`config.mk`:
```
export PLATFORM = ihp-sg13g2
export DESIGN_NAME = m_sel_arb_flat
export DESIGN_NICKNAME = d
export VERILOG_FILES = /design/src/rtl/m_sel_arb_pkg.sv /design/src/rtl/m_sel_arb_if.sv /design/src/rtl/m_sel_arb_rr_pick.sv /design/src/rtl/m_sel_arb.sv /design/src/flat_wrapper.sv
export SDC_FILE = /design/constraint.sdc
export NUM_CORES = 1
export LEC_CHECK = 0
export ABC_CLOCK_PERIOD_IN_PS = 4450
export BUFFER_PORTS_ARGS = -buffer_cell sg13g2_buf_2
export CAP_MARGIN = 20
export CORE_UTILIZATION = 35
export DETAILED_ROUTE_END_ITERATION = 12
export MAX_ROUTING_LAYER = Metal4
export PLACE_DENSITY = 0.59
export RECOVER_POWER = 50
export SETUP_SLACK_MARGIN = 0.4
export SLEW_MARGIN = 20
export SYNTH_ARGS = -nofsm -noshare
export SYNTH_HDL_FRONTEND = slang
export SYNTH_HIERARCHICAL = 1
export SYNTH_SLANG_ARGS = --single-unit
```
`constraint.sdc`:
```
create_clock -name clk -period 4.45 [get_ports clk]
set_input_delay 0.445 -clock clk [delete_from_list [all_inputs] [get_ports clk]]
set_output_delay 0.445 -clock clk [all_outputs]
set_load 0.01 [all_outputs]
```
`src/rtl/m_sel_arb_pkg.sv`:
```
// Shared encodings and small helpers for the round-robin select arbiter.
// Owner indices map to sources one..three; select codes follow the downstream mux encoding.
package m_sel_arb_pkg;

  typedef logic [1:0] owner_t;

  localparam logic [0:0] ST_IDLE  = 1'b0;
  localparam logic [0:0] ST_GRANT = 1'b1;

  localparam logic [1:0] SEL_ONE   = 2'b01;
  localparam logic [1:0] SEL_TWO   = 2'b10;
  localparam logic [1:0] SEL_THREE = 2'b00;

  localparam owner_t OWN_ONE   = 2'd0;
  localparam owner_t OWN_TWO   = 2'd1;
  localparam owner_t OWN_THREE = 2'd2;

  // Next owner index in round-robin order, modulo three.
  function automatic owner_t rr_next(input owner_t idx);
    owner_t res;
    case (idx)
      OWN_ONE:   res = OWN_TWO;
      OWN_TWO:   res = OWN_THREE;
      OWN_THREE: res = OWN_ONE;
      default:   res = OWN_ONE;
    endcase
    return res;
  endfunction

  function automatic logic req_bit(input logic [2:0] req, input owner_t idx);
    logic res;
    case (idx)
      OWN_ONE:   res = req[0];
      OWN_TWO:   res = req[1];
      OWN_THREE: res = req[2];
      default:   res = 1'b0;
    endcase
    return res;
  endfunction

  function automatic logic [1:0] sel_of(input owner_t idx);
    logic [1:0] res;
    case (idx)
      OWN_ONE:   res = SEL_ONE;
      OWN_TWO:   res = SEL_TWO;
      OWN_THREE: res = SEL_THREE;
      default:   res = SEL_THREE;
    endcase
    return res;
  endfunction

  function automatic logic [2:0] gnt_of(input owner_t idx);
    logic [2:0] res;
    case (idx)
      OWN_ONE:   res = 3'b001;
      OWN_TWO:   res = 3'b010;
      OWN_THREE: res = 3'b100;
      default:   res = 3'b000;
    endcase
    return res;
  endfunction

endpackage

```
`src/rtl/m_sel_arb_if.sv`:
```
// Request/select bundle between the request sources and the select arbiter.
interface m_sel_arb_if;
  logic [2:0] din_req;
  logic [1:0] dout_sel;
  logic [2:0] dout_gnt;
  logic       dout_valid;
  logic       dout_switch;

  modport master (
    output din_req,
    input  dout_sel,
    input  dout_gnt,
    input  dout_valid,
    input  dout_switch
  );

  modport slave (
    input  din_req,
    output dout_sel,
    output dout_gnt,
    output dout_valid,
    output dout_switch
  );
endinterface

```
`src/rtl/m_sel_arb_rr_pick.sv`:
```
// Combinational round-robin picker: scans start+1, start+2, then start itself
// unless excl_en drops the start index from the search.
module m_rr_pick
  import m_sel_arb_pkg::*;
(
  input  logic [2:0] req,
  input  owner_t     start,
  input  logic       excl_en,
  output owner_t     winner,
  output logic       found
);

  owner_t cand1_s;
  owner_t cand2_s;

  assign cand1_s = rr_next(start);
  assign cand2_s = rr_next(cand1_s);

  // Priority scan over the three candidates in round-robin order.
  always_comb begin
    winner = start;
    found  = 1'b0;
    if (req_bit(req, cand1_s)) begin
      winner = cand1_s;
      found  = 1'b1;
    end else if (req_bit(req, cand2_s)) begin
      winner = cand2_s;
      found  = 1'b1;
    end else if (!excl_en && req_bit(req, start)) begin
      winner = start;
      found  = 1'b1;
    end else begin
      winner = start;
      found  = 1'b0;
    end
  end

endmodule

```
`src/rtl/m_sel_arb.sv`:
```
// Registered round-robin select arbiter feeding the priority-select mux; each grant
// is held for at least HOLD_CYC cycles so the mux never glitches between sources.
module m_sel_arb
  import m_sel_arb_pkg::*;
#(
  parameter int HOLD_CYC = 4,
  parameter int CNT_W    = 8
) (
  input  logic        clk,
  input  logic        rst_n,
  m_sel_arb_if.slave  bus
);

  localparam logic [CNT_W-1:0] CNT_LOAD = CNT_W'(HOLD_CYC - 1);
  localparam logic [CNT_W-1:0] CNT_ZERO = {CNT_W{1'b0}};
  localparam logic [CNT_W-1:0] CNT_ONE  = CNT_W'(1);

  logic [0:0]       state_r;
  logic [0:0]       state_nxt_s;
  logic [CNT_W-1:0] cnt_r;
  logic [CNT_W-1:0] cnt_nxt_s;
  owner_t           last_r;
  owner_t           last_nxt_s;
  owner_t           owner_r;
  owner_t           owner_nxt_s;
  logic             valid_nxt_s;
  logic             switch_nxt_s;

  logic [1:0]       sel_r;
  logic [2:0]       gnt_r;
  logic             valid_r;
  logic             switch_r;

  owner_t           pick_start_s;
  logic             pick_excl_s;
  owner_t           pick_win_s;
  logic             pick_found_s;

  // In GRANT the owner always equals the last pointer; excluding it lets others win first.
  assign pick_start_s = (state_r == ST_GRANT) ? owner_r : last_r;
  assign pick_excl_s  = (state_r == ST_GRANT);

  m_rr_pick u_pick (
    .req     (bus.din_req),
    .start   (pick_start_s),
    .excl_en (pick_excl_s),
    .winner  (pick_win_s),
    .found   (pick_found_s)
  );

  // Next-state decode for ownership, hold counter and output qualifiers.
  always_comb begin
    state_nxt_s  = state_r;
    cnt_nxt_s    = cnt_r;
    last_nxt_s   = last_r;
    owner_nxt_s  = owner_r;
    valid_nxt_s  = valid_r;
    switch_nxt_s = 1'b0;
    case (state_r)
      ST_IDLE: begin
        if (pick_found_s) begin
          state_nxt_s  = ST_GRANT;
          cnt_nxt_s    = CNT_LOAD;
          owner_nxt_s  = pick_win_s;
          last_nxt_s   = pick_win_s;
          valid_nxt_s  = 1'b1;
          switch_nxt_s = 1'b1;
        end else begin
          valid_nxt_s  = 1'b0;
        end
      end
      ST_GRANT: begin
        if (cnt_r != CNT_ZERO) begin
          cnt_nxt_s    = cnt_r - CNT_ONE;
        end else if (pick_found_s) begin
          cnt_nxt_s    = CNT_LOAD;
          owner_nxt_s  = pick_win_s;
          last_nxt_s   = pick_win_s;
          valid_nxt_s  = 1'b1;
          switch_nxt_s = 1'b1;
        end else if (req_bit(bus.din_req, owner_r)) begin
          cnt_nxt_s    = CNT_LOAD;
        end else begin
          state_nxt_s  = ST_IDLE;
          cnt_nxt_s    = CNT_ZERO;
          valid_nxt_s  = 1'b0;
        end
      end
      default: begin
        state_nxt_s  = ST_IDLE;
        cnt_nxt_s    = CNT_ZERO;
        valid_nxt_s  = 1'b0;
      end
    endcase
  end

  // State, counter, pointer and registered mux-facing outputs.
  always_ff @(posedge clk or negedge rst_n) begin
    if (!rst_n) begin
      state_r  <= ST_IDLE;
      cnt_r    <= CNT_ZERO;
      last_r   <= OWN_THREE;
      owner_r  <= OWN_THREE;
      sel_r    <= SEL_THREE;
      gnt_r    <= 3'b000;
      valid_r  <= 1'b0;
      switch_r <= 1'b0;
    end else begin
      state_r  <= state_nxt_s;
      cnt_r    <= cnt_nxt_s;
      last_r   <= last_nxt_s;
      owner_r  <= owner_nxt_s;
      sel_r    <= valid_nxt_s ? sel_of(owner_nxt_s) : SEL_THREE;
      gnt_r    <= valid_nxt_s ? gnt_of(owner_nxt_s) : 3'b000;
      valid_r  <= valid_nxt_s;
      switch_r <= switch_nxt_s;
    end
  end

  assign bus.dout_sel    = sel_r;
  assign bus.dout_gnt    = gnt_r;
  assign bus.dout_valid  = valid_r;
  assign bus.dout_switch = switch_r;

endmodule

```
`src/flat_wrapper.sv`:
```
// flat-port wrapper written by rule: the top's interface ports become plain ports
module m_sel_arb_flat import m_sel_arb_pkg::*;
#(
  parameter int HOLD_CYC = 4,
  parameter int CNT_W    = 8
)
  (clk, rst_n, bus_din_req, bus_dout_sel, bus_dout_gnt, bus_dout_valid, bus_dout_switch);
  m_sel_arb_if bus_i ();
  input  logic clk;
  input  logic rst_n;
  input wire logic [$bits(bus_i.din_req)-1:0] bus_din_req;
  output wire logic [$bits(bus_i.dout_sel)-1:0] bus_dout_sel;
  output wire logic [$bits(bus_i.dout_gnt)-1:0] bus_dout_gnt;
  output wire logic [$bits(bus_i.dout_valid)-1:0] bus_dout_valid;
  output wire logic [$bits(bus_i.dout_switch)-1:0] bus_dout_switch;
  assign bus_i.din_req = bus_din_req;
  assign bus_dout_sel = bus_i.dout_sel;
  assign bus_dout_gnt = bus_i.dout_gnt;
  assign bus_dout_valid = bus_i.dout_valid;
  assign bus_dout_switch = bus_i.dout_switch;
  m_sel_arb #(.HOLD_CYC(HOLD_CYC), .CNT_W(CNT_W)) u_core (.clk(clk), .rst_n(rst_n), .bus(bus_i));
endmodule
```
==> results of run 1 <==
layer usage:
metal	GRT usage	vias to the layer above	share of wire	wire, um
Metal1	-	478	-	-
Metal2	0.111	413	0.54	1750
Metal3	0.0626	15	0.44	1410
Metal4	0	0	0.018	57
Metal5	-	-	0	0
logic make-up (layout without fill, tap and decap cells):
kind of cell           after synthesis  after routing  synth area share
AOI/OAI and AO/OA                   31             31             0.161
and+or+nand+nor                     51             51             0.260
muxes                                6              6            0.0583
DFF                                 18             18             0.472
buffers and inverters               13             32            0.0485
worst max-delay path, stage by stage, from the launching register on:
cell      delay [ns]
dfrbpq_1        0.24
buf_1           0.16
inv_1           0.08
a21oi_1         0.23
nor3_1          0.10
a221oi_1        0.36
buf_1           0.23
nor2_1          0.10
a21oi_1         0.09
o21ai_1         0.07
a21oi_1         0.06
layout by cell type (no fill, tap or decap):
cell type | netlist | final
nand2_1 | 7 | 7
nand4_1 | 3 | 3
a21o_1 | 2 | 2
nor4_2 | 1 | 1
buf_2 | 1 | 3
buf_4 | 1 | 5
or2_1 | 1 | 1
a21oi_1 | 10 | 10
or2_2 | 1 | 1
and2_1 | 2 | 2
nand3b_1 | 1 | 1
nor3_1 | 4 | 4
or3_1 | 2 | 2
a22oi_1 | 1 | 1
nand2b_1 | 5 | 5
or4_1 | 2 | 2
dfrbpq_1 | 18 | 18
a221oi_1 | 2 | 2
nor2_1 | 9 | 9
mux2_1 | 6 | 6
nor2b_1 | 5 | 5
nand2_2 | 1 | 1
nand3_1 | 2 | 2
o21ai_1 | 16 | 16
buf_1 | 4 | 15
nor4_1 | 5 | 5
inv_1 | 7 | 9
worst max path at each step:
| stage | endpoint | slack [ns] |
|---|---|---|
| after detailed placement | u_core/cnt_r[1]$_DFFE_PN0P_ | 2.62 |
| after global placement | u_core/cnt_r[1]$_DFFE_PN0P_ | 2.69 |
| final | u_core/cnt_r[1]$_DFFE_PN0P_ | 2.60 |
| after CTS | u_core/cnt_r[1]$_DFFE_PN0P_ | 2.60 |
| after global routing | u_core/cnt_r[1]$_DFFE_PN0P_ | 2.38 |
| after floorplan | u_core/bus.dout_gnt[2]$_DFF_PN0_ | 2.72 |
where the power goes:
| part | switching, mW | internal (mW) | total, mW |
|---|---|---|---|
| combinational | 0.113 | 0.0925 | 0.205 |
| sequential | 0.0379 | 0.303 | 0.341 |
| clock | 0.0374 | 0.0426 | 0.0802 |
flip-flops by register name (all words and copies together) (netlist names):
signal,cells
u_core/bus.dout_gnt,2
u_core/bus.dout_sel,1
u_core/bus.dout_switch,1
u_core/bus.dout_valid,1
u_core/cnt_r,8
u_core/last_r,2
u_core/owner_r,2
u_core/pick_excl_s,1
stage by stage:
stage / hold WS, ns / total power [mW] / area, sq um / util / setup WS, ns
finish: 0.330 / 0.626 / 2040 / 0.413 / 2.60
global route: 0.352 / 0.672 / 2040 / 0.413 / 2.38
CTS: 0.335 / 0.635 / 2050 / 0.416 / 2.60
detailed placement: 0.321 / 0.555 / 1970 / 0.399 / 2.62
global placement: 0.316 / 0.550 / 1970 / 0.399 / 2.69
floorplan: 0.288 / 0.497 / 1870 / - / 2.72
area by class of cell:
type                            instances  area share
Inverter                                7      0.0187
Clock buffer                            5      0.0357
Sequential cell                        18       0.433
Clock inverter                          2     0.00535
Multi-Input combinational cell         88       0.440
Timing Repair Buffer                   18      0.0668
==> reports/metrics.cfg, run 1 <==
[logic_synthesis]
ys.warnings.count = 5
syn_area_per_cell_sq_um = 15.7
synth_top_cell_area_share = 0.472
synthesis.nets = 124
synth_common_cells = 18 x dfrbpq_1, 16 x o21ai_1, 10 x a21oi_1
yosysMostFrequentCell = dfrbpq_1
synth-seq-area-share = 0.472
synth_top_cell_by_area = dfrbpq_1
yosys-top-cells-area = dfrbpq_1 47%, o21ai_1 7.8%, mux2_1 5.8%
synthesis.instances = 119
ys_seq_elements = 18
syn_area_sq_um = 1870
synth_cell_type_count = 27
synth_top_flop_cell = dfrbpq_1

[timing]
grt_setup_unrepaired = no
fin_worst_skew_ns = 0.00287
slew_violations = 0
hold_viol = 0
fin_crit_sh = 0.415
max-slew-margin-rel = 0.851
drv_fanout = 0
worstMarginPinSlew_ns = 0.373
max_freq_mhz = 541
period_minus_slack_ns = 1.85
tns_ns = 0
setup_viol = 0

[die]
die_h_um = 108
io_pins = 12
core_sq_um = 4930
rows = 18
die_w_um = 108
dieArea_sq_um = 11700
start_util = 0.379
taps = 0

[cts]
ctsResizeCount = 0
path_clk_slew_ns = 0.04
cts_tree = built
cts_setup_buffers = 0
cts_hold_buf = 0
cts_root_buf = buf_4
clockBufferDepth = 2
clk_latency_ns = 0.19
htreeDepth = 2
cts_made_buffers = 5
clkSinkCount = 18

[power_and_ir_drop]
p_per_area_nw_per_um2 = 308
vdd_ir_drop_max_mv = 1.98
p_leak_nw = 187

[detailed_routing]
antenna_left = 0
vias_per_cell = 6.57
routed_wl_mm = 3.22
detail_route.wl_per_cell_um = 23.3
via_count = 906
drt_iter0_markers = 61
drc_errors = 0
first_pass_iters = 4

[worst_hold_path]
min-delay-start = u_core/cnt_r[7]$_DFFE_PN0P_
min_path_type = reg2reg
holdPathStages = 1
min_to = u_core/cnt_r[7]$_DFFE_PN0P_

[job]
drv_cap = 0

[cells_and_area]
areaGrowthSynthToFinish_pct = 8.93
stdcell_count = 138
drive_above_1_share = 0.0797
fin_nets = 143
layout.filler_cells = 323
diodes = 0
seqCellArea_sq_um = 882
multi_input_area_sq_um = 896

[setup_path]
start_kind = flip-flop
crit_start = u_core/pick_excl_s$_DFF_PN0_
regToRegStartpoint = u_core/pick_excl_s$_DFF_PN0_
worst_setup_path_end_kind = flip-flop
cp.required_ns = 4.52
crit_arrival_ns = 1.91
rr_worst_depth = 10
worstSetupPathType = reg2reg
rr_endpoint = u_core/cnt_r[1]$_DFFE_PN0P_
ff2ff_setup_slack_ns = 2.60
worst-path-max-fanout = 7

[global_routing]
grt_overflow_total = 0
grt_usage = 0.0585
grt_pass1_wl_mm = 5.46
grt_antenna_before_repair = 0
grt_max_degree = 9
grt_pass1_vias = 911

[placement]
dp_hpwl_mm = 2.46
port_buffers = 11
place_congestion = 0.573
placed_cells = 131

[outcome]
run_status = finished clean

(Power assumes the default switching activity.)
==> run 2: changes to the inputs <==
Settings changed: ABC_AREA set to 1, ABC_CLOCK_PERIOD_IN_PS 4450 to 1600, PLACE_DENSITY 0.59 to 0.61.
Clock period 4.45 ns to 1.6 ns, I/O delays scaled along.
==> reports/metrics.cfg, run 2 <==
[detailed_routing]
first_pass_iters = 4  ; unchanged
vias_per_cell = 5.56  ; -15%
antenna_left = 0  ; unchanged
drt_iter0_markers = 83  ; +36%
via_count = 962  ; +6.2%
drc_errors = 0  ; unchanged
detail_route.wl_per_cell_um = 19.1  ; -18%
routed_wl_mm = 3.30  ; +2.5%

[cts]
htreeDepth = 2  ; unchanged
clkSinkCount = 18  ; unchanged
cts_made_buffers = 5  ; unchanged
clk_latency_ns = 0.19  ; about the same
path_clk_slew_ns = 0.04  ; about the same
clockBufferDepth = 2  ; unchanged
cts_tree = built
cts_root_buf = buf_4
cts_hold_buf = 0  ; unchanged

[global_routing]
grt_usage = 0.0620  ; +0.00357
grt_overflow_total = 0  ; unchanged
grt_pass1_vias = 878  ; -3.6%
grt_pass1_wl_mm = 5.36  ; -1.7%
grt_antenna_before_repair = 0  ; unchanged
grt_max_degree = 9  ; unchanged

[logic_synthesis]
synthesis.nets = 132  ; +6.5%
synth_top_cell_area_share = 0.488  ; +0.0166
syn_area_sq_um = 1810  ; -3.4%
ys.warnings.count = 5  ; unchanged
syn_area_per_cell_sq_um = 14.2  ; -9.5%
synth_top_cell_by_area = dfrbpq_1
synth_common_cells = 24 x nand2_1, 20 x inv_1, 18 x dfrbpq_1
synth_top_flop_cell = dfrbpq_1
synth-seq-area-share = 0.488  ; +0.0166
synth_cell_type_count = 21  ; -22%
yosys-top-cells-area = dfrbpq_1 49%, nand2_1 9.6%, o21ai_1 8.0%
synthesis.instances = 127  ; +6.7%
yosysMostFrequentCell = nand2_1
ys_seq_elements = 18  ; unchanged

[cells_and_area]
drive_above_1_share = 0.277  ; +0.198
multi_input_area_sq_um = 795  ; -11%
diodes = 0  ; unchanged
regMostFlops = u_core/cnt_r
fin_nets = 177  ; +24%
seqCellArea_sq_um = 885  ; +0.41%
final_common_cell = buf_1
areaGrowthSynthToFinish_pct = 25.8
largest_reg_flops = 8  ; unchanged
final_cell_mix = 27 x buf_1, 19 x inv_1, 19 x nand2_1
layout.filler_cells = 306  ; -5.3%

[timing]
drv_fanout = 0  ; unchanged
period_minus_slack_ns = 1.49  ; -0.355 ns
max_freq_mhz = 670  ; +24%
hold_viol = 0  ; unchanged
fin_worst_hold_slack_ns = 0.240  ; -0.0901 ns
fin_crit_sh = 0.932  ; +0.517
grt_setup_unrepaired = yes
fin_worst_skew_ns = 0.00514  ; +0.00227 ns
slew_violations = 0  ; unchanged
worstMarginPinSlew_ns = 0.230  ; -0.143 ns
max-slew-margin-rel = 0.908  ; +0.0571
setup_viol = 0  ; unchanged
tns_ns = 0  ; unchanged

[die]
start_util = 0.371  ; -0.00796
core_sq_um = 4870  ; -1.3%
io_pins = 12  ; unchanged
die_h_um = 107  ; -1.2%
die_w_um = 107  ; -1.2%
dieArea_sq_um = 11400  ; -2.3%
taps = 0  ; unchanged
rows = 18  ; unchanged

[setup_path]
start_kind = flip-flop
crit_arrival_ns = 1.56  ; -0.35 ns
worst-path-max-fanout = 3  ; -4
crit_start = u_core/owner_r[1]$_DFF_PN1_
slowest_delay_ns = 0.19  ; -0.17 ns
regToRegStartpoint = u_core/owner_r[1]$_DFF_PN1_
path_cells = inv_2 > nand2_1 > o21ai_1 > buf_1 > buf_1 > buf_1 > nand2_1 > nand2_2 > nor2b_2 > nand3_1 > inv_1 > nand2_1 > o21ai_1 > buf_2 > a21oi_2 > nand2_2 > nor2b_1
cp.required_ns = 1.67  ; -2.85 ns
worstSetupPathType = reg2reg
rr_worst_depth = 17  ; +7
crit_slowest_cell = dfrbpq_2
worst_setup_path_end_kind = flip-flop

[power_and_ir_drop]
p_per_area_nw_per_um2 = 364  ; +18%
p_leak_nw = 173  ; -7.2%
vdd_ir_drop_max_mv = 2.76  ; +39%

[job]
drv_cap = 0  ; unchanged

[placement]
place_congestion = 0.586  ; +2.2%
dp_hpwl_mm = 2.26  ; -8.3%
port_buffers = 11  ; unchanged

[outcome]
run_status = finished clean

[worst_hold_path]
min_path_type = in2async

run 2: repair_timing:
item	CTS	global route
pin swaps	7	7
gates cloned	0	0
setup endpoints to repair	18	18
gates resized for setup	10	4
setup buffers	19	5
run 2: final timing paths:
check / to / slack [ns]
hold / removal: u_core/bus.dout_valid$_DFF_PN0_ / 0.24
setup / recovery: u_core/bus.dout_gnt[1]$_DFF_PN0_ / 0.11
max in group asynchronous: u_core/cnt_r[1]$_DFFE_PN0P_ / 1.06
setup reg to reg: u_core/bus.dout_gnt[1]$_DFF_PN0_ / 0.11
min in group clk: u_core/cnt_r[7]$_DFFE_PN0P_ / 0.27
hold reg to reg: u_core/cnt_r[7]$_DFFE_PN0P_ / 0.27
run 2: kinds of logic after synthesis:
family                    after synthesis  synth area share
and+or+nand+nor                        59             0.289
buffers and inverters                  25            0.0834
AOI/OAI and AO/OA                      23             0.123
DFF                                    18             0.488
xor gates and xnor gates                2            0.0161
run 2: power breakdown:
part	internal [mW]	switching, mW	total (mW)
clock network	0.125	0.103	0.229
logic	0.00952	0.0165	0.0260
registers	0.573	0	0.573
run 2: stage by stage:
step                 util  worst slack (ns)  total power [mW]  std cells  area, sq um
floorplan               -             0.114             0.589        127         1830
global placement    0.398            0.0643             0.602        141         1940
detailed placement  0.398            0.0471             0.603        141         1940
CTS                 0.456             0.202             0.834        168         2220
global route        0.467           -0.0398             0.855        173         2270
finish              0.467             0.108             0.827        173         2270
run 2: routing by layer:
layer,track usage,routed length (um),up-vias
Metal1,-,-,503
Metal2,0.128,1890,421
Metal3,0.0590,1240,38
Metal4,0,176,0
Metal5,-,0,-
run 2: worst max-delay path, delay by kind of cell (launching register included):
kind	cells	cell delay, ns
AOI/OAI and AO/OA	3	0.25
and+or+nand+nor	8	0.45
buffers and inverters	6	0.46
DFF	1	0.19
run 2: area by class of cell:
class,count,share of cell area
clock buffer,6,0.0351
clock inverter,2,0.00479
inverter,22,0.0583
multi-input combinational,84,0.350
sequential,18,0.390
timing repair buffer,41,0.162
==> run 3: changes to the inputs <==
--- a/config.mk
+++ b/config.mk
@@ -12,5 +12,4 @@
 export CORE_UTILIZATION = 35
 export DETAILED_ROUTE_END_ITERATION = 12
-export MAX_ROUTING_LAYER = Metal4
 export PLACE_DENSITY = 0.61
 export RECOVER_POWER = 50
==> constraint.sdc (replaced) <==
create_clock -name clk -period 1.6 [get_ports clk]
set_input_delay 0.32 -clock clk [delete_from_list [all_inputs] [get_ports clk]]
set_output_delay 0.32 -clock clk [all_outputs]
set_load 0.01 [all_outputs]
==> reports/metrics.cfg, run 3 (synthesized netlist as in run 2, its figures left out) <==
[cells_and_area]
fin_nets = 177  ; unchanged
seqCellArea_sq_um = 885  ; unchanged
stdcell_count = 173  ; unchanged
layout.filler_cells = 312  ; +2.0%
largest_reg_flops = 8  ; unchanged
finalInstanceArea_sq_um = 2270  ; about the same
regMostFlops = u_core/cnt_r
drive_above_1_share = 0.306  ; +0.0289
diodes = 0  ; unchanged
areaGrowthSynthToFinish_pct = 25.9  ; about the same
final_cell_mix = 26 x buf_1, 18 x inv_1, 17 x nand2_2, 17 x nand2_1
multi_input_area_sq_um = 807  ; +1.6%
final_common_cell = buf_1

[detailed_routing]
drc_errors = 0  ; unchanged
vias_per_cell = 5.50  ; -1.1%
routed_wl_mm = 3.37  ; +2.1%
first_pass_iters = 4  ; unchanged
antenna_left = 0  ; unchanged
metal2Wirelength_mm = 2.00  ; +6.1%
route.metal3.wl_mm = 1.25  ; +1.1%
drt_iter0_markers = 95  ; +14%
via_count = 951  ; -1.1%
detail_route.wl_per_cell_um = 19.5  ; +2.1%
dr_wl_metal4_um = 111  ; -37%
top_layer = Metal5

[placement]
dpl-instance-area_sq_um = 1940  ; unchanged
dp_hpwl_mm = 2.25  ; -0.42%
port_buffers = 11  ; unchanged
place_congestion = 0.489  ; -16%
place_ws_ns = 0.0747  ; +0.0276 ns
placed_cells = 141  ; unchanged

[setup_path]
cp.buffers_inverters = 5  ; -1
path_delay_family = buffers and inverters
crit_arrival_ns = 1.57  ; about the same
crit_slowest_cell = dfrbpq_2
regToRegStartpoint = u_core/pick_excl_s$_DFF_PN0_
worstSetupPathType = reg2reg
worst-path-max-fanout = 6  ; +3
cpMostUsedCell = o21ai_1
slowest_delay_ns = 0.21  ; +0.02 ns
cp.required_ns = 1.66  ; about the same
rr_worst_depth = 14  ; -3
rr_endpoint = u_core/cnt_r[0]$_DFFE_PN0P_
path_cells = nand2_1 > o21ai_1 > buf_2 > buf_1 > nand3_1 > nand2_1 > nor2b_1 > nand3_1 > inv_1 > nand2_2 > o21ai_1 > buf_2 > buf_1 > o21ai_1
start_kind = flip-flop
worst_setup_path_end_kind = flip-flop
ff2ff_setup_slack_ns = 0.1  ; about the same

[global_routing]
grt_pass1_wl_mm = 5.49  ; +2.3%
grt_usage = 0.0441  ; -0.0179
grt_overflow_total = 0  ; unchanged
grt_max_degree = 9  ; unchanged
grt_pass1_vias = 924  ; +5.2%
grt_antenna_before_repair = 0  ; unchanged

[worst_hold_path]
min_to = u_core/cnt_r[7]$_DFFE_PN0P_
holdPathStages = 2
min_path_type = reg2reg
min-delay-start = u_core/cnt_r[7]$_DFFE_PN0P_

[timing]
fin_worst_skew_ns = 0.00484  ; -0.000300 ns
setup_viol = 0  ; unchanged
slew_violations = 0  ; unchanged
fin_crit_sh = 0.939  ; +0.00663
tns_ns = 0  ; unchanged
final.setup.worst_slack_ns = 0.0978  ; -0.0106 ns
max_freq_mhz = 666  ; -0.71%
max-slew-margin-rel = 0.906  ; -0.00253
drv_fanout = 0  ; unchanged
period_minus_slack_ns = 1.50  ; +0.0106 ns
grt_setup_unrepaired = yes
hold_viol = 0  ; unchanged
worstMarginPinSlew_ns = 0.236  ; +0.00634 ns

[power_and_ir_drop]
power_frac_seq = 0.689  ; -0.003
switchingPower_uw = 123  ; +2.9%
p_clk_frac = 0.280  ; +0.004
swShare = 0.148  ; +0.00367
p_per_area_nw_per_um2 = 365  ; +0.28%
p_int_uw = 707  ; about the same
p_leak_nw = 172  ; -0.89%
vdd_ir_drop_max_mv = 3.47  ; +26%
p_comb_frac = 0.031  ; about the same

[cts]
clk_latency_ns = 0.19  ; about the same
clkSinkCount = 18  ; unchanged
cts_hold_buf = 0  ; unchanged
cts_root_buf = buf_4
path_clk_slew_ns = 0.04  ; about the same
cts_made_buffers = 5  ; unchanged
htreeDepth = 2  ; unchanged
clockBufferDepth = 2  ; unchanged
cts_tree = built

[die]
die_w_um = 107  ; unchanged
taps = 0  ; unchanged
die_h_um = 107  ; unchanged
start_util = 0.371  ; unchanged
io_pins = 12  ; unchanged
rows = 18  ; unchanged
core_sq_um = 4870  ; unchanged
dieArea_sq_um = 11400  ; unchanged

[job]
drv_cap = 0  ; unchanged

[outcome]
run_status = finished clean

==> run 3: final cells by class <==
| cell class | instances | share of cell area |
|---|---|---|
| Timing Repair Buffer | 41 | 0.156 |
| Inverter | 22 | 0.0591 |
| Clock buffer | 6 | 0.0351 |
| Clock inverter | 2 | 0.00479 |
| Multi-Input combinational cell | 84 | 0.355 |
| Sequential cell | 18 | 0.389 |
==> run 3: worst reg2reg max path, delay by kind of cell, from the launching register on <==
kind	cells	stage delay [ns]
buffers and inverters	5	0.47
AND/OR/NAND/NOR	6	0.44
flip-flops	1	0.21
AO/OA/AOI/OAI	3	0.28
==> run 3: what timing repair did <==
action,in CTS,in global routing
hold endpoints to repair,0,0
gates resized for setup,12,5
setup buffers,19,5
setup endpoints to repair,18,18
pin swaps,10,8
==> run 3: layer usage <==
layer	GRT usage	vias up
Metal5	0	-
Metal4	0	2
Metal3	0.0609	31
Metal2	0.123	416
Metal1	-	502
==> run 3: worst max path at each step <==
stage	start	to	slack, ns	cells past startpoint
after global routing	u_core/last_r[0]$_DFFE_PN0P_	u_core/bus.dout_gnt[1]$_DFF_PN0_	-0.03	15
after detailed placement	u_core/pick_excl_s$_DFF_PN0_	u_core/bus.dout_gnt[2]$_DFF_PN0_	0.07	12
after CTS	u_core/pick_excl_s$_DFF_PN0_	u_core/bus.dout_gnt[1]$_DFF_PN0_	0.19	12
after floorplan	u_core/pick_excl_s$_DFF_PN0_	u_core/bus.dout_gnt[2]$_DFF_PN0_	0.11	13
after global placement	u_core/pick_excl_s$_DFF_PN0_	u_core/bus.dout_gnt[2]$_DFF_PN0_	0.1	12
final	u_core/pick_excl_s$_DFF_PN0_	u_core/cnt_r[0]$_DFFE_PN0P_	0.1	14
==> run 3: through the flow <==
stage	power, mW	utilization	hold slack, ns
global placement	0.602	0.398	0.263
CTS	0.835	0.457	0.282
finish	0.830	0.467	0.293
floorplan	0.589	-	0.249
global route	0.861	0.467	0.318
detailed placement	0.602	0.398	0.270
==> run 3: power by group through the flow <==
| stage | registers (mW) | clock network, mW | logic (mW) |
|---|---|---|---|
| final | 0.573 | 0.232 | 0.0257 |
| after global routing | 0.572 | 0.260 | 0.0290 |
| after CTS | 0.572 | 0.237 | 0.0252 |
| after detailed placement | 0.579 | 0 | 0.0238 |
| after global placement | 0.579 | 0 | 0.0233 |
| after floorplan | 0.579 | 0 | 0.00987 |
